===== config.mk =====
export PLATFORM = ihp-sg13g2
export DESIGN_NAME = pe_array_ctrl
export DESIGN_NICKNAME = d
export VERILOG_FILES = /design/src/rtl/pe_array_ctrl.sv
export SDC_FILE = /design/constraint.sdc
export NUM_CORES = 1
export LEC_CHECK = 0
export BUFFER_PORTS_ARGS = -buffer_cell sg13g2_buf_2
export CAP_MARGIN = 10
export CORE_MARGIN = 20
export CORE_UTILIZATION = 45
export DETAILED_ROUTE_END_ITERATION = 10
export GPL_TIMING_DRIVEN = 1
export PLACE_DENSITY = 0.66
export SYNTH_ARGS = -nofsm -noshare
export SYNTH_HDL_FRONTEND = slang
export SYNTH_SLANG_ARGS = --single-unit
export TNS_END_PERCENT = 50

===== constraint.sdc =====
create_clock -name clk -period 4 [get_ports clk]
set_input_delay 0.4 -clock clk [delete_from_list [all_inputs] [get_ports clk]]
set_output_delay 0.4 -clock clk [all_outputs]
set_load 0.05 [all_outputs]

===== src/rtl/pe_array_ctrl.sv =====
// Tile-job sequencer for a weight-stationary systolic PE array: weight load, activation stream, result tracking.
// Latency: busy one cycle after start; result k at act_rd_en(k) + pipe_latency; done one cycle after the last result.
// Backpressure: only w_valid stalls the weight load; activation issue and drain run freely once started.
module pe_array_ctrl #(
  parameter int w_tile_row_size    = 6,
  parameter int w_tile_column_size = 6,
  parameter int pipe_latency       = w_tile_row_size + w_tile_column_size,
  parameter int cnt_width          = 16,
  localparam int RIW = (w_tile_row_size > 1) ? $clog2(w_tile_row_size) : 1
) (
  input  logic                 clk,
  input  logic                 rst_n,
  input  logic                 start,
  input  logic                 reuse_weights,
  input  logic [cnt_width-1:0] num_vectors,
  output logic                 busy,
  output logic                 done,
  output logic                 w_req,
  input  logic                 w_valid,
  output logic [RIW-1:0]       w_row_idx,
  output logic                 w_en,
  output logic                 w_compute,
  output logic                 act_rd_en,
  output logic [cnt_width-1:0] act_idx,
  output logic                 sum_valid,
  output logic [cnt_width-1:0] sum_idx
);

  localparam int                 L        = pipe_latency;
  localparam logic [RIW-1:0]     ROW_LAST = RIW'(w_tile_row_size - 1);
  localparam logic [cnt_width-1:0] ONE    = cnt_width'(1);

  typedef enum logic [2:0] {S_IDLE, S_LOAD, S_COMPUTE, S_DRAIN, S_DONE} state_e;

  state_e               state_q, state_d;
  logic [RIW-1:0]       row_q, row_d;
  logic [cnt_width-1:0] num_q, num_d;
  logic [cnt_width-1:0] act_q, act_d;
  logic [cnt_width-1:0] sum_q, sum_d;
  logic [L-1:0]         vld_q, vld_d;

  assign w_row_idx = row_q;
  assign act_idx   = act_q;
  assign sum_idx   = sum_q;
  assign sum_valid = vld_q[L-1];

  // State register.
  always_ff @(posedge clk or negedge rst_n) begin
    if (!rst_n) state_q <= S_IDLE;
    else        state_q <= state_d;
  end

  // Counters and the in-flight result tracker; reset drops every in-flight vector.
  always_ff @(posedge clk or negedge rst_n) begin
    if (!rst_n) begin
      row_q <= '0;
      num_q <= '0;
      act_q <= '0;
      sum_q <= '0;
      vld_q <= '0;
    end else begin
      row_q <= row_d;
      num_q <= num_d;
      act_q <= act_d;
      sum_q <= sum_d;
      vld_q <= vld_d;
    end
  end

  // Next-state, counter updates and per-state array/buffer strobes.
  always_comb begin
    state_d   = state_q;
    row_d     = row_q;
    num_d     = num_q;
    act_d     = act_q;
    sum_d     = sum_q;
    busy      = 1'b0;
    done      = 1'b0;
    w_req     = 1'b0;
    w_en      = 1'b0;
    w_compute = 1'b0;
    act_rd_en = 1'b0;

    // Results are counted as they leave the array, independent of issue.
    if (sum_valid) sum_d = sum_q + ONE;

    case (state_q)
      S_IDLE: begin
        if (start) begin
          num_d = num_vectors;
          row_d = '0;
          act_d = '0;
          sum_d = '0;
          if (!reuse_weights)          state_d = S_LOAD;
          else if (num_vectors == '0)  state_d = S_DONE;
          else                         state_d = S_COMPUTE;
        end
      end
      S_LOAD: begin
        busy  = 1'b1;
        w_req = 1'b1;
        w_en  = w_valid;
        if (w_valid) begin
          // Counter stops on the last row so it never wraps inside a job.
          if (row_q == ROW_LAST) state_d = (num_q == '0) ? S_DONE : S_COMPUTE;
          else                   row_d   = row_q + 1'b1;
        end
      end
      S_COMPUTE: begin
        busy      = 1'b1;
        w_compute = 1'b1;
        act_rd_en = 1'b1;
        if (act_q == num_q - ONE) state_d = S_DRAIN;
        else                      act_d   = act_q + ONE;
      end
      S_DRAIN: begin
        busy      = 1'b1;
        w_compute = 1'b1;
        if (sum_valid && (sum_q == num_q - ONE)) state_d = S_DONE;
      end
      S_DONE: begin
        done    = 1'b1;
        state_d = S_IDLE;
      end
      default: state_d = S_IDLE;
    endcase

    vld_d = (vld_q << 1) | L'(act_rd_en);
  end

endmodule


### Word level (Yosys, flattened, before mapping)

Cells that the tools add are included.

| storage, ports and cells | value |
|---|---|
| register bits | 66 |
| output and inout bits | 42 |
| logic and storage cells | 62 |

| cells by class | value |
|---|---|
| add/subtract/negate cells | 4 |
| equal/unequal tests | 14 |
| multiplexer cells | 25 |
| bitwise gates (word level) | 1 |
| reduce and logical (&&, ||, !) cells | 12 |

Operators with widths:

| operator | number |
|---|---|
| $mux 16 | 5 |
| $mux 3 | 11 |
| $add 16x1->16 const B | 2 |
| $eq 16x16->1 | 2 |
| $logic_not 16->1 | 2 |
| $pmux 16 s2 | 1 |
| $sub 16x1->16 const B | 1 |
| $ne 2x2->1 const B | 7 |
| $or 12x1->12 | 1 |
| $pmux 3 s4 | 1 |
| $eq 3x2->1 const B | 2 |
| $eq 3x3->1 const B | 2 |
| $mux 1 | 6 |
| $pmux 3 s2 | 1 |
| $reduce_and 5->1 | 1 |
| $reduce_and 4->1 | 1 |
| $reduce_bool 2->1 | 2 |
| $add 3x1->3 const B | 1 |
| $eq 3x1->1 const B | 1 |
| $logic_not 3->1 | 1 |
| $reduce_and 3->1 | 1 |
| $reduce_or 3->1 | 1 |
| $reduce_and 2->1 | 1 |
| $reduce_or 2->1 | 1 |
| $logic_and 1x1->1 | 1 |

### Logic depth before layout (Yosys ltp)

Gate-level depths: netlist of the first run.

| logic depth | value |
|---|---|
| depth after elaboration | 5 |
| gate-level depth with buffers | 13 |
| mapped depth without buffers | 8 |

### Worst setup path after synthesis of the first run

No wires, ideal clock.

| timing | value |
|---|---|
| kind | flip-flop to flip-flop |
| start point | reg num_q[0] |
| end point | reg act_q[15] (netlist: act_idx[15]) |
| setup time | 0.127 ns |
| data arrival time | 1.707 ns |
| required time | 3.873 ns |
| path slack | 2.166 ns |
| stages on the path, launching flop included | 13 |
| period minus slack after synthesis | 1.834 ns |
| cell sequence | dfrbpq_1 > buf_4 > or4_1 > buf_1 > nor4_2 > mux2_1 > a221oi_1 > and4_1 > a21oi_2 > or2_1 > buf_4 > buf_8 > o21ai_1 |

| between the ends | value |
|---|---|
| word-level cells in the longest chain between the ends | 4 |

RTL lines:

| what | RTL line | RTL |
|---|---|---|
| start: declaration | 37 | `logic [cnt_width-1:0] num_q, num_d;` |
| start signal: assignment | 63 | `num_q <= num_d;` |
| $sub 16x1->16 | 113 | `if (act_q == num_q - ONE) state_d = S_DRAIN;` |
| $eq 16x16->1 | 113 |  |
| $ne 2x2->1 (no source line) | - |  |
| $reduce_and 3->1 (no source line) | - |  |
| end signal: assignment | 64 | `act_q <= act_d;` |
| end: declaration | 38 | `logic [cnt_width-1:0] act_q, act_d;` |

Every way passes these cells.
A chain may end at the register's enable or synchronous reset.

### Worst setup path after layout of the first run

| timing | value |
|---|---|
| start point | reg num_q[6] |
| end point | reg act_q[5] (netlist: act_idx[5]) |

The elaborated chain is that of the path after synthesis.

==> results.yml, run 1 <==
detailed_routing:
  via_per_inst: 6.569
  vias: 3692
  drc_errors: 0
  first_pass_iters: 4
  wl_um: 15350
  drt-initial-drc-count: 165
  ant_nets: 0
  wl_per_cell_um: 27.31
synthesis:
  synth_area_um2: 7399
  ys_seq_area_share_pct: 43.70
  synthCells: 476
  ys_ff_latch: 66
  synthDistinctLibCells: 30
  yosysWarningCount: 1
  syn_nets: 497
  syn_avg_cell_area_um2: 15.54
placement:
  hpwlAfterDp_um: 12080
  place_inst: 531
  gp_congestion: 0.4945
  port_buffers: 62
cts:
  cts_root_buffer: "buf_4"
  cts_hold_buf: 0
  clk_path_buf_depth: 2
  cts_resized: 0
  clock_sinks: 66
  clk_latency_ns: 0.34
  cts_setup_buffers: 0
  path_clk_slew_ns: 0.03
  cts_inserted_buffers: 17
  cts_tree: "done"
  htreeDepth: 4
timing:
  rsz0062_at_grt: "no"
  drv_fanout: 1
  setup_tns_ns: 0
  slew_headroom_pct: 83.14
  drv_slew: 0
  tightest_slew_ns: 0.4228
  clock_skew_ns: 0.004979
  period_needed_ns: 2.239
  clock.fmax_mhz: 446.7
  period_share_pct: 55.97
  setup_viol: 0
  final-hold-violation-count: 0
cells_and_area:
  final_cell_mix: "66 x dfrbpq_1, 62 x buf_2, 46 x inv_1, 41 x a21oi_1, 38 x nor2_1"
  nNetsFinal: 571
  antenna_cells: 0
  syn_to_final_growth_pct: 12.46
  layout-drive-gt1-share_pct: 15.12
  fin_cells: 562
  final_common_cell: "dfrbpq_1"
grt:
  antenna_found_initial: 0
  grt_use_total_pct: 7.450
  grt_max_degree: 17
  grt_pass1_vias: 3576
  overflow: 0
  grt_pass1_wl_um: 24080
pwr:
  comb_power_share_pct: 36.7
  p_switching_uw: 1128
  swShare_pct: 36.00
  pwr-share-clk_pct: 16.2
  power_frac_seq_pct: 47.1
  ir_worst_vdd_mv: 3.858
  p_per_area_nw_per_um2: 376.5
  cellInternalPower_uw: 2005
  cellLeakagePower_uw: 0.5158
setup_path:
  critPathLaunchType: "flip-flop"
  end_kind: "flip-flop"
  criticalPathCategory: "flip-flop to flip-flop"
  crit_fanout: 8
  cp.required_ns: 4.21
  cp.arrival_ns: 2.44
job:
  drv_cap: 0
outcome:
  violations: "max-fanout violations"
  outcome: "finished with violations"
die:
  core_area_um2: 15930
  n_tap_cell: 0
  fp.dieW_um: 168.2
  dieArea_um2: 28300
  dieHeight_um: 168.2
  rows: 33
  start_util_pct: 46.46
  io_pins: 63
hold_path:
  hold_class: "flip-flop to flip-flop"
==> critical path, stage by stage (launching register included) <==
cell      delay (ns)
dfrbpq_1        0.21
buf_1           0.15
or4_1           0.23
nor4_2          0.26
mux2_1          0.23
a221oi_1        0.19
and4_1          0.22
a21oi_2         0.13
or2_1           0.21
buf_1           0.18
o21ai_1         0.10
==> final cells by class <==
type | instances | area, um^2
Clock buffer | 17 | 391.9
Clock inverter | 14 | 76.20
Fill cell | 914 | 7606
Inverter | 32 | 174.2
Multi-Input combinational cell | 338 | 3643
Sequential cell | 66 | 3233
Timing Repair Buffer | 95 | 802.0
==> final timing paths <==
path / slack [ns] / depth (start not counted) / endpoint / from
max: 1.76 / 10 / act_idx[5]$_DFFE_PN0P_ / num_q[6]$_DFFE_PN0P_
min: 0.19 / 0 / vld_q[8]$_DFF_PN0_ / vld_q[7]$_DFF_PN0_
max reg2reg: 1.76 / 10 / act_idx[5]$_DFFE_PN0P_ / num_q[6]$_DFFE_PN0P_
min reg2reg: 0.19 / 0 / vld_q[8]$_DFF_PN0_ / vld_q[7]$_DFF_PN0_
max in group asynchronous: 2.82 / 5 / act_idx[8]$_DFFE_PN0P_ / rst_n
min in group asynchronous: 0.26 / 1 / w_row_idx[2]$_DFFE_PN0P_ / rst_n
==> routing by layer <==
metal	track usage (%)	routed length [um]	part of all wire (%)	vias to the layer above
Metal1	-	-	-	1851
Metal2	20.05	8269	54	1721
Metal3	10.87	6409	42	120
Metal4	0	669	4.4	0
Metal5	0	0	0	-
==> power groups by stage <==
stage	Combinational [uW]	Clock (uW)	Sequential [uW]
CTS	1150	517	1480
global route	1240	545	1510
finish	1150	508	1470
detailed placement	1140	0	1490
global placement	1130	0	1480
floorplan	825	0	1510
==> stage by stage <==
step	area (um^2)	hold WS, ns	util, %	power (uW)	setup WS [ns]
floorplan	7399	0.1836	-	2336	2.166
finish	8321	0.1933	52.24	3133	1.761
global placement	7853	0.1849	49.31	2607	1.887
detailed placement	7853	0.1842	49.31	2631	1.782
global route	8321	0.1973	52.24	3296	1.630
CTS	8321	0.1878	52.24	3149	1.752
==> cells by family (layout without fill, tap and decap cells) <==
group | after synthesis | in the layout | synth area share [%]
mux | 22 | 22 | 5.395
xor+xnor | 38 | 38 | 7.455
compound gates | 89 | 89 | 11.57
buf+inv | 72 | 158 | 7.063
flops | 66 | 66 | 43.70
simple gates | 189 | 189 | 24.82
==> cells in the mapped netlist (all sizes together) <==
library cell | n | area, um^2
xnor2 | 20 | 290.3
o21ai | 33 | 299.4
and3 | 3 | 38.10
dfrbpq | 66 | 3233
buf | 40 | 348.4
a22oi | 9 | 97.64
mux2 | 22 | 399.2
and4 | 9 | 130.6
nand4 | 8 | 87.09
nor2 | 38 | 275.8
xor2 | 18 | 261.3
or2 | 2 | 18.14
inv | 32 | 174.2
a21oi | 42 | 386.5
nor3 | 12 | 108.9
nand3 | 13 | 117.9
a221oi | 5 | 72.58
and2 | 14 | 127.0
nor2b | 15 | 136.1
nand3b | 10 | 127.0
nand2 | 28 | 203.2
nor4 | 19 | 261.3
or4 | 5 | 72.58
or3 | 4 | 50.80
nand2b | 9 | 81.65
==> registers in the layout, indices dropped and copies added, names as in the netlist <==
| signal | flops |
|---|---|
| num_q | 16 |
| state_q | 3 |
| w_row_idx | 3 |
| sum_idx | 16 |
| act_idx | 16 |
| vld_q | 12 |
Power figures use the tool's default switching activity.
==> run 2, diff against run 1 <==
PLACE_DENSITY = 0.68   (was 0.66)
clock period = 1.8 ns   (was 4 ns; I/O delays follow)
==> run 2 against run 1 <==
  * The flow still finishes with violations (max-fanout violations)
  * Via count increased by 4.2%
  * Utilization increased by 3.0 points
  * Total power increased by 130%
  * Worst setup slack got worse by 1.7 ns
  * Critical path depth decreased by 1
  * Critical path type unchanged
  * First-iteration DRC count increased by 54%
  * Routed wire length increased by 5.2%
  * Hold slack got worse by 0.16 ns
  * Clock power increased by 120%
  * Die area unchanged
==> results.yml, run 2 (same netlist as run 1, synthesis figures left out) <==
outcome:
  outcome: "finished with violations"
  violations: "max-fanout violations"
timing:
  tightest_slew_ns: 0.4716
  final-hold-violation-count: 0
  drv_fanout: 1
  slew_headroom_pct: 81.19
  period_needed_ns: 1.784
  period_share_pct: 99.14
  drv_slew: 0
  clock.fmax_mhz: 560.4
  rsz0062_at_grt: "yes"
  clock_skew_ns: 0.005276
  setup_viol: 0
pwr:
  p_switching_uw: 2609
  pwr-share-clk_pct: 15.6
  comb_power_share_pct: 40.9
  swShare_pct: 35.80
  ir_worst_vdd_mv: 8.821
  cellLeakagePower_uw: 0.4913
  p_per_area_nw_per_um2: 828.5
  p_total_uw: 7289
  cellInternalPower_uw: 4679
  power_frac_seq_pct: 43.5
detailed_routing:
  wl_um: 16140
  wl_metal4_um: 972
  wl_metal2_um: 8531
  top_layer: "Metal4"
  vias: 3848
  first_pass_iters: 4
  drt-initial-drc-count: 254
  wl_per_cell_um: 26.46
  via_per_inst: 6.308
  ant_nets: 0
  drc_errors: 0
  dr_wl_metal3_um: 6635
die:
  fp.dieW_um: 168.2
  core_area_um2: 15930
  io_pins: 63
  rows: 33
  dieArea_um2: 28300
  start_util_pct: 46.46
  dieHeight_um: 168.2
  n_tap_cell: 0
cts:
  htreeDepth: 4
  cts_tree: "done"
  path_clk_slew_ns: 0.03
  cts_inserted_buffers: 17
  clk_path_buf_depth: 2
  cts_hold_buf: 0
  clk_latency_ns: 0.34
  cts_root_buffer: "buf_4"
  clock_sinks: 66
grt:
  antenna_found_initial: 0
  overflow: 0
  grt_pass1_wl_um: 24740
  grt_max_degree: 17
  grt_pass1_vias: 3734
  grt_use_total_pct: 7.737
placement:
  hpwlAfterDp_um: 12870
  port_buffers: 62
  gp_congestion: 0.4943
setup_path:
  r2r_slack_ns: 0.02
  crit_fanout: 4
  criticalPathCategory: "flip-flop to flip-flop"
  end_kind: "flip-flop"
  cp.required_ns: 2.02
  critPathLaunchType: "flip-flop"
  cp.arrival_ns: 2.00
cells_and_area:
  fillers: 903
  final_cell_mix: "73 x buf_2, 67 x buf_1, 58 x dfrbpq_1, 46 x inv_1, 37 x a21oi_1"
  utilization_pct: 55.24
  final_common_cell: "buf_2"
  nNetsFinal: 619
  antenna_cells: 0
  syn_to_final_growth_pct: 18.91
  layout-drive-gt1-share_pct: 19.51
hold_path:
  hold_class: "primary input to async pin"
job:
  drv_cap: 0
==> run 2: changes by cell type in the layout (fill, tap and decap cells not counted), moves of 2 or more <==
cell,previous run,this run
buf_1,33,67
buf_4,1,3
nor2_1,38,36
nor3_2,0,2
nor2_2,0,2
buf_2,62,73
dfrbpq_2,0,8
a21oi_2,1,5
nor3_1,12,10
a21oi_1,41,37
dfrbpq_1,66,58
==> run 2: timing repair <==
item	CTS	global route
pin swaps	5	12
endpoints found under the setup margin	4	20
gates resized for setup	7	20
hold endpoints to repair	0	0
setup buffers	3	10
==> run 2: cell type report <==
type,count,area (um^2),share of cell area (%)
repair buffers,143,1201,13.65
inverters,32,174.2,1.980
flip-flops and latches,66,3248,36.91
clock buffers,17,391.9,4.455
multi-input cells,338,3707,42.13
clock inverters,14,76.20,0.8662
==> run 2: worst paths after layout <==
check,startpoint,end,cells after the start
hold reg to reg,vld_q[3]$_DFF_PN0_,vld_q[4]$_DFF_PN0_,0
hold / removal,rst_n,w_row_idx[2]$_DFFE_PN0P_,1
setup / recovery,num_q[6]$_DFFE_PN0P_,act_idx[0]$_DFFE_PN0P_,9
max in group asynchronous,rst_n,num_q[7]$_DFFE_PN0P_,3
setup reg to reg,num_q[6]$_DFFE_PN0P_,act_idx[0]$_DFFE_PN0P_,9
min in group clk,num_vectors[5],num_q[5]$_DFFE_PN0P_,2
==> run 2: worst max-delay path, cell delays in order, from the launching register on <==
cell,delay [ns]
dfrbpq_2,0.20
or4_1,0.23
nor4_2,0.21
mux2_1,0.21
a221oi_1,0.18
and4_1,0.19
a21oi_2,0.08
or2_2,0.17
buf_4,0.09
mux2_1,0.12
==> run 2: power groups by stage <==
stage               Combinational (uW)  Clock [uW]  Sequential (uW)
floorplan                         1830           0             3360
global placement                  2770           0             3150
detailed placement                2820           0             3180
CTS                               2880        1160             3160
global route                      3230        1220             3230
finish                            2980        1140             3170
==> run 2: through the flow <==
step                      area (um^2)  worst slack [ns]  hold WS, ns  setup TNS, ns  std cells
after floorplan                  7399           0.02119       0.1836              0        476
after global placement           8129           0.02582       0.1847              0        566
after detailed placement         8129          0.007726       0.1842              0        566
after CTS                        8640         -0.002989      0.02538      -0.002989        600
after global routing             8798          -0.02931      0.01394       -0.09828        610
final                            8798           0.01555      0.03665              0        610
==> run 2: per-layer routing <==
layer | up-vias | GRT usage (%)
Metal2 | 1752 | 20.52
Metal3 | 145 | 11.52
Metal5 | - | 0
Metal1 | 1951 | -
Metal4 | 0 | 0
